**src/rtl/lsu_arbiter_if.sv**
```systemverilog
// Bundles the two requester ports and the memory-controller load/store port
// shared by lsu_arbiter. The arbiter takes the slave side.
interface lsu_arbiter_if;
  logic        r0_req_i;
  logic [11:0] r0_addr_i;
  logic        r0_wren_i;
  logic [3:0]  r0_ls_op_i;
  logic [31:0] r0_st_data_i;
  logic        r0_gnt_o;
  logic        r0_rvalid_o;
  logic        r0_err_o;

  logic        r1_req_i;
  logic [11:0] r1_addr_i;
  logic        r1_wren_i;
  logic [3:0]  r1_ls_op_i;
  logic [31:0] r1_st_data_i;
  logic        r1_gnt_o;
  logic        r1_rvalid_o;
  logic        r1_err_o;

  logic [31:0] rdata_o;
  logic [11:0] mem_addr_o;
  logic [31:0] mem_st_data_o;
  logic        mem_wren_o;
  logic [3:0]  mem_ls_op_o;
  logic [31:0] mem_rdata_i;

  modport slave (
    input  r0_req_i, r0_addr_i, r0_wren_i, r0_ls_op_i, r0_st_data_i,
    input  r1_req_i, r1_addr_i, r1_wren_i, r1_ls_op_i, r1_st_data_i,
    input  mem_rdata_i,
    output r0_gnt_o, r0_rvalid_o, r0_err_o,
    output r1_gnt_o, r1_rvalid_o, r1_err_o,
    output rdata_o, mem_addr_o, mem_st_data_o, mem_wren_o, mem_ls_op_o
  );

  modport master (
    output r0_req_i, r0_addr_i, r0_wren_i, r0_ls_op_i, r0_st_data_i,
    output r1_req_i, r1_addr_i, r1_wren_i, r1_ls_op_i, r1_st_data_i,
    output mem_rdata_i,
    input  r0_gnt_o, r0_rvalid_o, r0_err_o,
    input  r1_gnt_o, r1_rvalid_o, r1_err_o,
    input  rdata_o, mem_addr_o, mem_st_data_o, mem_wren_o, mem_ls_op_o
  );
endinterface

```
**src/rtl/lsu_arbiter.sv**
```systemverilog
// Shares the memory controller's single load/store port between the core LSU
// (requester 0) and the debug loader (requester 1), one transaction at a time.
module lsu_arbiter #(
  parameter bit RR = 1'b1
) (
  input  logic         clk_i,
  input  logic         rst_ni,
  lsu_arbiter_if.slave bus
);

  localparam logic [1:0] S_IDLE   = 2'd0;
  localparam logic [1:0] S_ACCESS = 2'd1;
  localparam logic [1:0] S_RESP   = 2'd2;

  logic [1:0]  state_q;
  logic        id_q;
  logic        wren_q;
  logic        err_q;
  logic        last_q;
  logic [11:0] addr_q;
  logic [3:0]  op_q;
  logic [31:0] sdata_q;
  logic [31:0] rdata_q;

  logic        idle;
  logic        any_req;
  logic        pick1;
  logic [11:0] sel_addr;
  logic        sel_wren;
  logic [3:0]  sel_op;
  logic [31:0] sel_sdata;
  logic        sel_err;

  // Opcode range, unmapped space, read-only input region, and the
  // out-of-window unaligned store into region 4.
  function automatic logic req_err(input logic [11:0] addr, input logic wren,
                                   input logic [3:0] op);
    logic bad;
    bad = (op == 4'd0) || (op > 4'd8);
    bad = bad || (addr[11:8] >= 4'd6);
    bad = bad || (wren && addr[11:8] == 4'd5);
    bad = bad || (wren && addr[11:8] == 4'd4 && addr > 12'h4A0 && addr[3:0] != 4'd0);
    return bad;
  endfunction

  always_comb begin
    idle    = (state_q == S_IDLE) && rst_ni;
    any_req = bus.r0_req_i || bus.r1_req_i;
    if (RR) pick1 = bus.r1_req_i && (!bus.r0_req_i || !last_q);
    else    pick1 = bus.r1_req_i && !bus.r0_req_i;

    sel_addr  = pick1 ? bus.r1_addr_i    : bus.r0_addr_i;
    sel_wren  = pick1 ? bus.r1_wren_i    : bus.r0_wren_i;
    sel_op    = pick1 ? bus.r1_ls_op_i   : bus.r0_ls_op_i;
    sel_sdata = pick1 ? bus.r1_st_data_i : bus.r0_st_data_i;
    sel_err   = req_err(sel_addr, sel_wren, sel_op);
  end

  always_ff @(posedge clk_i or negedge rst_ni) begin
    if (!rst_ni) begin
      state_q <= S_IDLE;
      id_q    <= 1'b0;
      wren_q  <= 1'b0;
      err_q   <= 1'b0;
      last_q  <= 1'b1;
      addr_q  <= '0;
      op_q    <= '0;
      sdata_q <= '0;
      rdata_q <= '0;
    end else begin
      case (state_q)
        S_IDLE: begin
          if (any_req) begin
            id_q    <= pick1;
            addr_q  <= sel_addr;
            wren_q  <= sel_wren;
            op_q    <= sel_op;
            sdata_q <= sel_data_or(sel_sdata);
            err_q   <= sel_err;
            if (sel_err) begin
              rdata_q <= '0;
              state_q <= S_RESP;
            end else begin
              state_q <= S_ACCESS;
            end
          end
        end
        S_ACCESS: begin
          rdata_q <= bus.mem_rdata_i;
          state_q <= S_RESP;
        end
        S_RESP: begin
          last_q  <= id_q;
          state_q <= S_IDLE;
        end
        default: state_q <= S_IDLE;
      endcase
    end
  end

  function automatic logic [31:0] sel_data_or(input logic [31:0] d);
    return d;
  endfunction

  // Store strobe only exists in ACCESS, so an async reset aborts it at once.
  always_comb begin
    bus.r0_gnt_o      = idle && any_req && !pick1;
    bus.r1_gnt_o      = idle && pick1;
    bus.r0_rvalid_o   = (state_q == S_RESP) && !id_q;
    bus.r1_rvalid_o   = (state_q == S_RESP) && id_q;
    bus.r0_err_o      = (state_q == S_RESP) && !id_q && err_q;
    bus.r1_err_o      = (state_q == S_RESP) && id_q && err_q;
    bus.rdata_o       = rdata_q;
    bus.mem_addr_o    = addr_q;
    bus.mem_st_data_o = sdata_q;
    bus.mem_ls_op_o   = op_q;
    bus.mem_wren_o    = (state_q == S_ACCESS) && wren_q;
  end

endmodule

```
**src/flat_wrapper.sv**
```systemverilog
// flat-port wrapper written by rule: the top's interface ports become plain ports
module lsu_arbiter_flat 
#(
  parameter bit RR = 1'b1
)
  (clk_i, rst_ni, bus_r0_req_i, bus_r0_addr_i, bus_r0_wren_i, bus_r0_ls_op_i, bus_r0_st_data_i, bus_r1_req_i, bus_r1_addr_i, bus_r1_wren_i, bus_r1_ls_op_i, bus_r1_st_data_i, bus_mem_rdata_i, bus_r0_gnt_o, bus_r0_rvalid_o, bus_r0_err_o, bus_r1_gnt_o, bus_r1_rvalid_o, bus_r1_err_o, bus_rdata_o, bus_mem_addr_o, bus_mem_st_data_o, bus_mem_wren_o, bus_mem_ls_op_o);
  lsu_arbiter_if bus_i ();
  input  logic clk_i;
  input  logic rst_ni;
  input wire logic [$bits(bus_i.r0_req_i)-1:0] bus_r0_req_i;
  input wire logic [$bits(bus_i.r0_addr_i)-1:0] bus_r0_addr_i;
  input wire logic [$bits(bus_i.r0_wren_i)-1:0] bus_r0_wren_i;
  input wire logic [$bits(bus_i.r0_ls_op_i)-1:0] bus_r0_ls_op_i;
  input wire logic [$bits(bus_i.r0_st_data_i)-1:0] bus_r0_st_data_i;
  input wire logic [$bits(bus_i.r1_req_i)-1:0] bus_r1_req_i;
  input wire logic [$bits(bus_i.r1_addr_i)-1:0] bus_r1_addr_i;
  input wire logic [$bits(bus_i.r1_wren_i)-1:0] bus_r1_wren_i;
  input wire logic [$bits(bus_i.r1_ls_op_i)-1:0] bus_r1_ls_op_i;
  input wire logic [$bits(bus_i.r1_st_data_i)-1:0] bus_r1_st_data_i;
  input wire logic [$bits(bus_i.mem_rdata_i)-1:0] bus_mem_rdata_i;
  output wire logic [$bits(bus_i.r0_gnt_o)-1:0] bus_r0_gnt_o;
  output wire logic [$bits(bus_i.r0_rvalid_o)-1:0] bus_r0_rvalid_o;
  output wire logic [$bits(bus_i.r0_err_o)-1:0] bus_r0_err_o;
  output wire logic [$bits(bus_i.r1_gnt_o)-1:0] bus_r1_gnt_o;
  output wire logic [$bits(bus_i.r1_rvalid_o)-1:0] bus_r1_rvalid_o;
  output wire logic [$bits(bus_i.r1_err_o)-1:0] bus_r1_err_o;
  output wire logic [$bits(bus_i.rdata_o)-1:0] bus_rdata_o;
  output wire logic [$bits(bus_i.mem_addr_o)-1:0] bus_mem_addr_o;
  output wire logic [$bits(bus_i.mem_st_data_o)-1:0] bus_mem_st_data_o;
  output wire logic [$bits(bus_i.mem_wren_o)-1:0] bus_mem_wren_o;
  output wire logic [$bits(bus_i.mem_ls_op_o)-1:0] bus_mem_ls_op_o;
  assign bus_i.r0_req_i = bus_r0_req_i;
  assign bus_i.r0_addr_i = bus_r0_addr_i;
  assign bus_i.r0_wren_i = bus_r0_wren_i;
  assign bus_i.r0_ls_op_i = bus_r0_ls_op_i;
  assign bus_i.r0_st_data_i = bus_r0_st_data_i;
  assign bus_i.r1_req_i = bus_r1_req_i;
  assign bus_i.r1_addr_i = bus_r1_addr_i;
  assign bus_i.r1_wren_i = bus_r1_wren_i;
  assign bus_i.r1_ls_op_i = bus_r1_ls_op_i;
  assign bus_i.r1_st_data_i = bus_r1_st_data_i;
  assign bus_i.mem_rdata_i = bus_mem_rdata_i;
  assign bus_r0_gnt_o = bus_i.r0_gnt_o;
  assign bus_r0_rvalid_o = bus_i.r0_rvalid_o;
  assign bus_r0_err_o = bus_i.r0_err_o;
  assign bus_r1_gnt_o = bus_i.r1_gnt_o;
  assign bus_r1_rvalid_o = bus_i.r1_rvalid_o;
  assign bus_r1_err_o = bus_i.r1_err_o;
  assign bus_rdata_o = bus_i.rdata_o;
  assign bus_mem_addr_o = bus_i.mem_addr_o;
  assign bus_mem_st_data_o = bus_i.mem_st_data_o;
  assign bus_mem_wren_o = bus_i.mem_wren_o;
  assign bus_mem_ls_op_o = bus_i.mem_ls_op_o;
  lsu_arbiter #(.RR(RR)) u_core (.clk_i(clk_i), .rst_ni(rst_ni), .bus(bus_i));
endmodule
```
**config.mk**
```make
export PLATFORM = asap7
export DESIGN_NAME = lsu_arbiter_flat
export DESIGN_NICKNAME = d
export VERILOG_FILES = /design/src/rtl/lsu_arbiter_if.sv /design/src/rtl/lsu_arbiter.sv /design/src/flat_wrapper.sv
export SDC_FILE = /design/constraint.sdc
export NUM_CORES = 1
export LEC_CHECK = 0
export ABC_AREA = 1
export BUFFER_PORTS_ARGS = -buffer_cell BUFx2_ASAP7_75t_R
export CAP_MARGIN = 20
export CORE_MARGIN = 2
export CORE_UTILIZATION = 47
export CORNER = TC
export DETAILED_ROUTE_END_ITERATION = 10
export HOLD_SLACK_MARGIN = 6.0
export PLACE_DENSITY_LB_ADDON = 0.05
export SYNTH_ARGS = -nofsm -noshare
export SYNTH_HDL_FRONTEND = slang
export SYNTH_SLANG_ARGS = --single-unit
```
**constraint.sdc**
```tcl
# times in ps, capacitances in fF
create_clock -name clk_i -period 700 [get_ports clk_i]
set_clock_uncertainty 10 [all_clocks]
set_input_delay 105 -clock clk_i [delete_from_list [all_inputs] [get_ports clk_i]]
set_output_delay 105 -clock clk_i [all_outputs]
set_load 1 [all_outputs]
```
After elaboration in Yosys (flattened, before gate mapping)
Index checks and enable logic that the tools add are counted.
- $add $sub $neg: 0
- multipliers: 0
- divide/modulo/power cells: 0
- $lt $le $gt $ge: 3
- equal/unequal tests: 6
- shift operators: 0
- mux-type cells: 10
- bitwise logic cells: 0
- reduce and logical (&&, ||, !) cells: 30
- operator list (cell ; count):
    32-bit 2-to-1 mux ; 3
    32-bit case mux with 2 select lines ; 1
    1-bit logical AND ; 14
    12-bit by 11-bit greater-than comparator with 1-bit output (second input constant) ; 1
    12-bit 2-to-1 mux ; 1
    4-bit by 3-bit == test with 1-bit output (second input constant) ; 2
    1-bit logical OR ; 6
    4-bit by 3-bit >= comparator with 1-bit output (second input constant) ; 1
    4-bit greater-than comparator (second input constant) ; 1
    1-bit zero test ; 4
    4-bit zero test ; 1
    2-bit 2-to-1 mux ; 2
    4-bit 2-to-1 mux ; 1
    2-bit by 1-bit != test with 1-bit output (second input constant) ; 2
    2-bit case mux with 2 select lines ; 1
    4-bit nonzero test ; 1
    3-bit AND reduction ; 1
    2-bit by 1-bit == test with 1-bit output (second input constant) ; 1
    2-bit == test (second input constant) ; 1
    2-bit zero test ; 1
    2-bit AND reduction ; 1
    2-bit nonzero test ; 1
    1-bit 2-to-1 mux ; 1
- flip-flop bits (word level): 86
- bits in latches: 0
- memory bits (writable): 0
- memory bits (read-only): 0
- input bits: 134
- output and inout bits: 87
- word-level logic and storage cells: 58
- memories kept: 0

Depth between registers and ports, before layout
Gate-level depths: netlist of the first run.
- word-level depth: 12
- mapped depth: 13
- depth with buffers taken out: 11

Worst setup path before layout of the first run
OpenSTA, ideal clock, no wires.
- kind: input -> register
- start point: input port bus_r1_req_i
- end point: register u_core.rdata_q[10] (netlist: u_core.bus.rdata_o[10])
- library setup time: 26.9 ps
- data arrival time: 348.2 ps
- data required time: 663.1 ps
- slack: 314.8 ps
- stages: 12
- buffers on the path: 2
- cell sequence: INVx2 -> AOI21x1 -> BUFx6f -> NAND2x2 -> NAND2x2 -> NOR2x1 -> NAND2x2 -> NOR3x2 -> OAI21x1 -> NAND2x2 -> BUFx6f -> OAI21x1
- cells in the longest elaborated chain, start to end: 9
- elaborated cells on any way between the ends: 23
- ends and longest elaborated chain (element ; line ; source):
    start: declaration ; flat_wrapper.sv:15 ; input wire logic [$bits(bus_i.r1_req_i)-1:0] bus_r1_req_i;
    parallel branches: the longest is 8 deep, another holds 12-bit by 11-bit greater-than comparator with 1-bit output ; -- ;
    3-bit AND reduction (no source line) * ; -- ;
    end signal: assignment ; lsu_arbiter.sv:89 ; rdata_q <= bus.mem_rdata_i;
    end: declaration ; lsu_arbiter.sv:23 ; logic [31:0] rdata_q;
Every way passes the cells marked *.
A chain may end at the register's enable or synchronous reset.

Worst setup path after layout of the first run
- start point: register u_core.last_q
- end point: output port bus_r0_gnt_o
- cells in the longest elaborated chain, start to end: 5
- ends and longest elaborated chain (element ; line ; source):
    start: declaration ; lsu_arbiter.sv:19 ; logic last_q;
    start signal: assignment ; lsu_arbiter.sv:93 ; last_q <= id_q;
    1-bit zero test ; lsu_arbiter.sv:49 ; if (RR) pick1 = bus.r1_req_i && (!bus.r0_req_i || !last_q);
    1-bit logical OR ; lsu_arbiter.sv:49 ;
    1-bit logical AND ; lsu_arbiter.sv:49 ;
    1-bit zero test ; lsu_arbiter.sv:107 ; bus.r0_gnt_o = idle && any_req && !pick1;
    1-bit logical AND ; lsu_arbiter.sv:107 ;
    end: declaration ; flat_wrapper.sv:21 ; output wire logic [$bits(bus_i.r0_gnt_o)-1:0] bus_r0_gnt_o;
No other way between the ends.

==> results.cfg, run 1 <==
[critical_path]
worst_setup_path_end_kind = output pin
path_class = register to output pin
r2r-start = u_core.last_q
required_ps = 585
startpoint = u_core.last_q
cp_max_fo = 26
startpoint_type = register
worstPathArrival_ps = 378

[synthesis]
synthAdderAreaFrac_pct = 0
postSynthCellCount = 540
synth_simple_gate_area_share_pct = 15.6
ys_warn_count = 1
synth.distinct_cells = 22
synth_comb_area_leader = compound AO/OA/AOI/OAI gates
synth_compound_area_share_pct = 23.8
syn_area_per_cell_um2 = 0.127
synth_xor_area_share_pct = 0
syn_area_um2 = 68.6
seq_area_frac_synth_pct = 47.5
yosys_register_bits = 86

[clocking]
worstSkewPairLatency_ps = 65
cts.clk_slew.worst_paths_ps = 26
postCtsSetupBuffers = 0
htree_levels = 3
cts_root_buf = BUFx4
ctsResizeCount = 0
cts_sinks = 86
holdBufCountCts = 0
cts-buffers-inserted = 9
cts_tree = done
clock_path_buffers = 2

[floorplan]
dieArea_um2 = 259
start_util_pct = 48.2
ios = 221
coreArea_um2 = 142
die_w_um = 16.1
rows = 44
die_y_um = 16.1

[drt]
wirelength_um = 1810
ant_nets = 0
wl_m3_um = 799
route.vias.total = 5499
drt_first_pass_iters = 3
dr.first_iter.drc_count = 89
wl_m2_um = 622
drc = 0
via_per_inst = 5.95
wl_per_cell_um = 1.96
dr_wl_m4_um = 220

[sta]
finalSetupViolCount = 0
setup_tns_ps = 0
finalHoldViolCount = 0
tightest_slew_ps = 254
finalCritPeriodShare_pct = 70.5
max_freq_ghz = 2.03
fin_ws_ps = 207
rsz0062_at_grt = no
relSlewSlack_pct = 20.6
drv_slew = 0
fin_crit_ps = 493

[grt]
grtUsagem4_pct = 4.70
globalRouteOverflowTotal = 0
grt_first_pass_wirelength_um = 2820
grtUsagem3_pct = 15.7
grt_usage_pct = 8.48
grt.busiest_layer = M2
grt_use_m2_pct = 16.8
first_global_vias = 5381
grt_max_degree = 58

[placement]
gp_congestion = 0.564
dp_cells = 908
dp_hpwl_um = 1450
dpl_worst_slack_ps = 158
io_buffer_count = 220

[cells_and_area]
drive_gt1_share_pct = 34.8
n_antenna_cell = 0
nets = 965
synthToLayoutAreaGrowth_pct = 31.5
layoutNonFillerInstCount = 924
fillers = 861
final_util_pct = 63.4

[power_and_ir_drop]
vdd_ir_drop_max_mv = 1.81
powerDensity_nw_per_um2 = 7280
cellLeakagePower_nw = 60.8

[run]
cap_violations = 0

[outcome]
status = complete, no violations

[hold_path]
hold_path_class = input pin to asynchronous set/reset pin
flip-flops by register name (all words and copies together), names as in the netlist:
register and flops:
u_core.bus.rdata_o 32, u_core.bus.mem_ls_op_o 4, u_core.state_q 2, u_core.bus.mem_st_data_o 32, u_core.bus.mem_addr_o 12, u_core.err_q 1, u_core.last_q 1, u_core.wren_q 1
u_core.id_q 1
critical path, cell delays in order, from the launching register on:
cell and delay, ps:
DFFASRHQNx1 69, OAI21x1 111, BUFx3 69, AND3x1 32, BUFx2 20
worst paths after layout:
path	end	slack, ps	depth (start not counted)
worst max register to register	u_core.bus.rdata_o[14]	214	10
max in group asynchronous	u_core.last_q	468	2
min in group clk_i	u_core.bus.rdata_o[15]	45	1
worst min register to register	u_core.bus.rdata_o[15]	45	1
worst min-delay path	u_core.bus.mem_st_data_o[14]	34	1
worst max-delay path	bus_r0_gnt_o	207	4
synthesized netlist by cell type, drive strengths merged:
cell	n	area share [%]
INV	145	9.3
DFFASRHQN	86	47
AO21	84	11
NAND2	47	6.6
OAI21	42	7.1
OA21	35	5.2
OR3	32	4.1
BUF	30	3.8
NOR2	23	2.9
AND2	4	0.51
NOR3	4	1.1
AOI21	3	0.51
AND3	2	0.25
AOI22	1	0.21
OR2	1	0.13
TIEHI	1	0.064
where the power goes:
part | internal (W) | switching [W]
clock network | 0.0000307 | 0.0000482
logic | 0.000159 | 0.000177
registers | 0.000214 | 0.0000268
total | 0.000404 | 0.000252
cell families (layout without fill, tap and decap cells):
logic type / after synthesis / in the layout
buffers and inverters: 175 / 386
AO/OA/AOI/OAI: 165 / 165
AND/OR/NAND/NOR: 113 / 113
flip-flops: 86 / 86
other: 1 / 86
placed cells by master (no fill, tap or decap), drive strengths merged:
cell and count:
INV 148, OA21 35, OAI21 42, NOR3 4, OR2 1, AND2 4
NOR2 23, TIEHI 86, AO21 84, OR3 32, AOI21 3, BUF 238
NAND2 47, DFFASRHQN 86, AND3 2, AOI22 1
layout make-up:
cell class,instances,area [µm²],share of cell area [%]
Sequential cell,86,32.6,36.1
Multi-Input combinational cell,278,27.0,29.9
Timing Repair Buffer,225,16.5,18.3
Inverter,145,6.37,7.06
Tie cell,86,3.76,4.17
Tap cell,88,2.57,2.84
Clock buffer,13,1.21,1.34
Clock inverter,3,0.248,0.275
metal layers:
layer,up-vias,part of all wire [%]
M7,-,0
M6,0,0
M5,0,9.2
M4,144,12
M3,378,44
M2,2831,34
M1,2146,-
per-stage QoR:
| step | cell area, µm² | hold slack [ps] | total power, W |
|---|---|---|---|
| final | 90.3 | 33.8 | 0.000657 |
| after global routing | 90.3 | 34.4 | 0.000687 |
| after CTS | 90.3 | 39.2 | 0.000663 |
| after detailed placement | 88.8 | 46.6 | 0.000585 |
| after global placement | 88.8 | 46.3 | 0.000582 |
| after floorplan | 72.4 | 44.8 | 0.000488 |
Power figures use the tool's default switching activity.
==> inputs of run 2 (changes only) <==
--- a/config.mk
+++ b/config.mk
@@ -5,11 +5,11 @@
 export SDC_FILE = /design/constraint.sdc
 export NUM_CORES = 1
 export LEC_CHECK = 0
-export ABC_AREA = 1
+export ABC_AREA = 0
 export BUFFER_PORTS_ARGS = -buffer_cell BUFx2_ASAP7_75t_R
 export CAP_MARGIN = 20
 export CORE_MARGIN = 2
-export CORE_UTILIZATION = 47
+export CORE_UTILIZATION = 46
 export CORNER = TC
 export DETAILED_ROUTE_END_ITERATION = 10
 export HOLD_SLACK_MARGIN = 6.0
==> constraint.sdc (replaced) <==
# times in ps, capacitances in fF
create_clock -name clk_i -period 410 [get_ports clk_i]
set_clock_uncertainty 10 [all_clocks]
set_input_delay 61.5 -clock clk_i [delete_from_list [all_inputs] [get_ports clk_i]]
set_output_delay 61.5 -clock clk_i [all_outputs]
set_load 1 [all_outputs]
==> results.cfg, run 2 <==
[outcome]
status = complete, no violations

[drt]
dr.first_iter.drc_count = 182
wirelength_um = 2000
via_per_inst = 6.44
wl_m2_um = 641
wl_per_cell_um = 2.14
route.vias.total = 6030
drt_first_pass_iters = 4
dr_wl_m4_um = 274
drc = 0
wl_m3_um = 860
ant_nets = 0

[synthesis]
seq_area_frac_synth_pct = 45.4
syn_area_per_cell_um2 = 0.131
synth_flop_cell = DFFASRHQNx1
async_flop_share_pct = 100
synth_common_cells = INVx1, DFFASRHQNx1, OA211x2, AOI21x1, NAND2x1
syn_area_um2 = 71.9
synth.distinct_cells = 29
synth_top_area_share_pct = 45.4
synth.area.top_cells = DFFASRHQNx1, INVx1, OA211x2
yosysMostFrequentCell = INVx1
yosysTopAreaCell = DFFASRHQNx1
ys_warn_count = 1
yosys_register_bits = 86
postSynthCellCount = 548

[grt]
grt_first_pass_wirelength_um = 2980
grt_max_degree = 54
grt_usage_pct = 8.71
globalRouteOverflowTotal = 0
first_global_vias = 5642

[placement]
gp_congestion = 0.576
io_buffer_count = 220
dp_hpwl_um = 1610

[clocking]
cts.clk_slew.worst_paths_ps = 25
cts_tree = done
cts-buffers-inserted = 9
worstSkewPairLatency_ps = 65
clock_path_buffers = 2
cts_root_buf = BUFx4
cts_sinks = 86
htree_levels = 3

[cells_and_area]
nets = 977
n_antenna_cell = 0
synthToLayoutAreaGrowth_pct = 31.2
final_cell_mix = BUFx2, INVx1, DFFASRHQNx1, TIEHIx1, OA211x2
drive_gt1_share_pct = 42.0
final_common_cell = BUFx2

[sta]
finalCritPeriodShare_pct = 95.3
fin_crit_ps = 391
setup_tns_ps = 0
drv_slew = 0
rsz0062_at_grt = no
relSlewSlack_pct = 35.4
finalHoldViolCount = 0
max_freq_ghz = 2.56
tightest_slew_ps = 207
finalSetupViolCount = 0

[power_and_ir_drop]
powerDensity_nw_per_um2 = 14300
clkPwrFrac_pct = 11.3
power_frac_comb_pct = 50.9
power.internal_w = 0.000830
cellLeakagePower_nw = 65.6
p_sw_w = 0.000516
p_seq_share_pct = 37.8
vdd_ir_drop_max_mv = 3.61
power.total_w = 0.00135
switching_share_pct = 38.3

[floorplan]
start_util_pct = 47.6
die_y_um = 16.5
rows = 45
dieArea_um2 = 272
coreArea_um2 = 151
die_w_um = 16.5
ios = 221

[critical_path]
worst_setup_path_end_kind = register
path_class = register to register
cp_max_fo = 33
worstPathArrival_ps = 440
required_ps = 460
startpoint_type = register

[hold_path]
hold_path_class = input pin to register

[run]
cap_violations = 0
-- run 2: path summary, 6_finish.rpt --
kind                                               from                            to  slack, ps  depth (start not counted)
min in group asynchronous                        rst_ni         u_core.bus.rdata_o[1]         24                          3
setup reg to reg                          u_core.last_q        u_core.bus.rdata_o[13]         19                          7
setup / recovery                          u_core.last_q        u_core.bus.rdata_o[13]         19                          7
hold reg to reg            u_core.bus.mem_st_data_o[27]  u_core.bus.mem_st_data_o[27]         47                          1
max in group asynchronous                        rst_ni        u_core.bus.rdata_o[31]        301                          3
hold / removal                     bus_r1_st_data_i[12]  u_core.bus.mem_st_data_o[12]         22                          4
-- run 2: area by class of cell --
cell class,count,area (µm²)
clock buffer,14,1.65
fill,879,56.6
inverter,132,5.79
multi-input combinational,289,30.1
sequential,86,32.6
tap,90,2.62
tie,86,3.76
timing repair buffer,239,17.7
-- run 2: critical path: stages (launching register included) --
cell         delay, ps
DFFASRHQNx1         86
OAI21x1             47
BUFx3               41
AO21x1              26
AND5x1              40
AO211x2             33
NOR2x2              43
AO21x2              46
-- run 2: logic make-up (layout without fill, tap and decap cells) --
family,count (synthesis),in the layout,synth area share (%)
flip-flops,86,86,45.4
XOR/XNOR,1,1,0.223
AND/OR/NAND/NOR,104,104,12.9
AO/OA/AOI/OAI,184,184,28.8
other,1,86,0.0609
buffers and inverters,172,385,12.6
-- run 2: power groups by stage --
stage                     combinational [W]  sequential, W  clock (W)
after floorplan                    0.000495       0.000502          0
after global placement             0.000684       0.000515          0
after detailed placement           0.000692       0.000517          0
after CTS                          0.000693       0.000510   0.000153
after global routing               0.000728       0.000517   0.000161
final                              0.000686       0.000509   0.000152
-- run 2: what timing repair did --
item | 4_1_cts | 5_1_grt
gates resized for setup | 3 | 1
hold buffers | 2 | 0
hold endpoints to repair | 9 | 0
pin swaps | 0 | 1
endpoints found under the setup margin | 1 | 25
setup buffers | 0 | 3
-- run 2: per-layer routing --
metal	global-route usage (%)	part of all wire, %	up-vias
M1	-	-	2301
M2	16.8	32	3118
M3	15.7	43	457
M4	5.04	14	150
M5	5.79	11	4
M6	0	0	0
M7	0	0	-
-- run 2: metrics by stage --
step	area (µm²)	setup slack [ps]	hold WS, ps	std cells	util (%)
final	94.3	19.4	22.5	936	62.5
after global routing	94.3	4.73	17.3	936	62.5
after CTS	94.0	0.390	20.6	933	62.3
after detailed placement	92.2	16.6	47.9	917	61.1
after global placement	92.2	21.1	47.3	917	61.1
after floorplan	75.6	93.8	24.8	633	-
==> inputs of run 3 (changes only) <==
==> constraint.sdc (replaced) <==
# times in ps, capacitances in fF
create_clock -name clk_i -period 410 [get_ports clk_i]
set_clock_uncertainty 10 [all_clocks]
set_input_delay 20.5 -clock clk_i [delete_from_list [all_inputs] [get_ports clk_i]]
set_output_delay 20.5 -clock clk_i [all_outputs]
set_load 1 [all_outputs]
==> results.cfg, run 3 (synthesis results as in run 2) <==
[floorplan]
rows = 45
dieArea_um2 = 272
coreArea_um2 = 151
die_y_um = 16.5
ios = 221
die_w_um = 16.5
start_util_pct = 47.6

[critical_path]
max_stage_delay_ps = 88
startpoint_type = register
cp_max_fo = 73
critPathBufInv = 4
critPathSlowestCell = DFFASRHQNx1
path_class = register to register
cpLargestDelayFamily = buffers and inverters
required_ps = 448
worst_setup_path_end_kind = register
cp_common_cell = BUFx2
worstPathArrival_ps = 444
path_cells = OAI21x1, BUFx3, BUFx6f, NAND2x1, OA211x2, BUFx2, AOI21x1, BUFx2

[sta]
rsz0062_at_grt = no
finalSetupViolCount = 0
setup_tns_ps = 0
fin_crit_ps = 406
max_freq_ghz = 2.46
relSlewSlack_pct = 34.3
tightest_slew_ps = 210
hold-worst-slack_ps = 8.61
finalHoldViolCount = 0
finalCritPeriodShare_pct = 99.0
drv_slew = 0

[placement]
dp_hpwl_um = 1550
io_buffer_count = 220
gp_congestion = 0.564

[drt]
dr.first_iter.drc_count = 148
dr_wl_m4_um = 320
drc = 0
ant_nets = 0
wl_m2_um = 651
via_per_inst = 6.15
wl_m3_um = 1030
route.vias.total = 7195
wirelength_um = 2220
drt_first_pass_iters = 4
wl_per_cell_um = 1.89

[clocking]
worstSkewPairLatency_ps = 64
clock_path_buffers = 2
htree_levels = 3
cts_sinks = 86
cts-buffers-inserted = 9
cts_root_buf = BUFx4
cts_tree = done
cts.clk_slew.worst_paths_ps = 25

[cells_and_area]
drive_gt1_share_pct = 54.5
n_antenna_cell = 0
multi_input_area_um2 = 30.1
nets = 1209
fillers = 783
synthToLayoutAreaGrowth_pct = 54.8
ff_latch_area_um2 = 32.6
final_common_cell = BUFx2
final_cell_mix = BUFx2, INVx1, DFFASRHQNx1, TIEHIx1, OA211x2

[power_and_ir_drop]
cellLeakagePower_nw = 82.1
powerDensity_nw_per_um2 = 13400
vdd_ir_drop_max_mv = 4.02

[grt]
globalRouteOverflowTotal = 0
grt_usage_pct = 9.49
grt_first_pass_wirelength_um = 3290
first_global_vias = 6607
grt_max_degree = 74

[run]
cap_violations = 0

[outcome]
status = complete, no violations

[hold_path]
hold_path_class = input pin to register
==> run 3: worst paths after layout <==
| kind | start | end | slack, ps | cells past startpoint |
|---|---|---|---|---|
| min in group asynchronous | rst_ni | u_core.bus.rdata_o[1] | 12 | 4 |
| max in group asynchronous | rst_ni | u_core.bus.rdata_o[31] | 307 | 4 |
| min reg2reg | u_core.bus.mem_ls_op_o[1] | u_core.bus.mem_ls_op_o[1] | 62 | 2 |
| max | u_core.last_q | u_core.bus.mem_st_data_o[0] | 4 | 8 |
| min | bus_r0_ls_op_i[3] | u_core.bus.mem_ls_op_o[3] | 9 | 4 |
| max reg2reg | u_core.last_q | u_core.bus.mem_st_data_o[0] | 4 | 8 |
==> run 3: layout make-up <==
class / instances / area share [%]
timing repair buffer: 471 / 31.1
sequential: 86 / 29.3
multi-input combinational: 289 / 27.1
inverter: 132 / 5.20
tie: 86 / 3.38
tap: 90 / 2.36
clock buffer: 14 / 1.45
clock inverter: 2 / 0.144
==> run 3: worst reg2reg max path, stage by stage (launching register included) <==
cell,delay [ps]
DFFASRHQNx1,88
OAI21x1,42
BUFx3,35
BUFx6f,33
NAND2x1,80
OA211x2,43
BUFx2,23
AOI21x1,12
BUFx2,23
==> run 3: repair_timing <==
action,CTS,global route
setup buffers,0,0
gates resized for setup,0,0
endpoints found under the setup margin,0,0
hold buffers,187,54
endpoints found under the hold margin,101,28
==> run 3: metrics by stage <==
stage / total power (W) / instance area [µm²] / worst slack, ps / instances / util [%]
final: 0.00149 / 111 / 3.91 / 1170 / 73.7
after global routing: 0.00156 / 111 / 9.87 / 1170 / 73.7
after CTS: 0.00148 / 107 / 23.8 / 1116 / 71.1
after detailed placement: 0.00120 / 91.9 / 29.0 / 913 / 60.9
after global placement: 0.00119 / 91.9 / 36.2 / 913 / 60.9
after floorplan: 0.000997 / 75.6 / 93.8 / 633 / -
==> run 3: per-layer routing <==
| metal | global-route usage (%) | vias to the layer above | share of wire, % |
|---|---|---|---|
| M1 | - | 2767 | - |
| M4 | 5.44 | 157 | 14 |
| M5 | 5.61 | 2 | 9.6 |
| M6 | 0 | 0 | 0 |
| M3 | 18.6 | 591 | 46 |
| M2 | 17.2 | 3678 | 29 |
| M7 | 0 | - | 0 |
==> run 3: where the power goes <==
group          switching (W)  internal (W)
clock network      0.0000814     0.0000728
logic               0.000382      0.000444
registers          0.0000929      0.000418
total               0.000556      0.000936
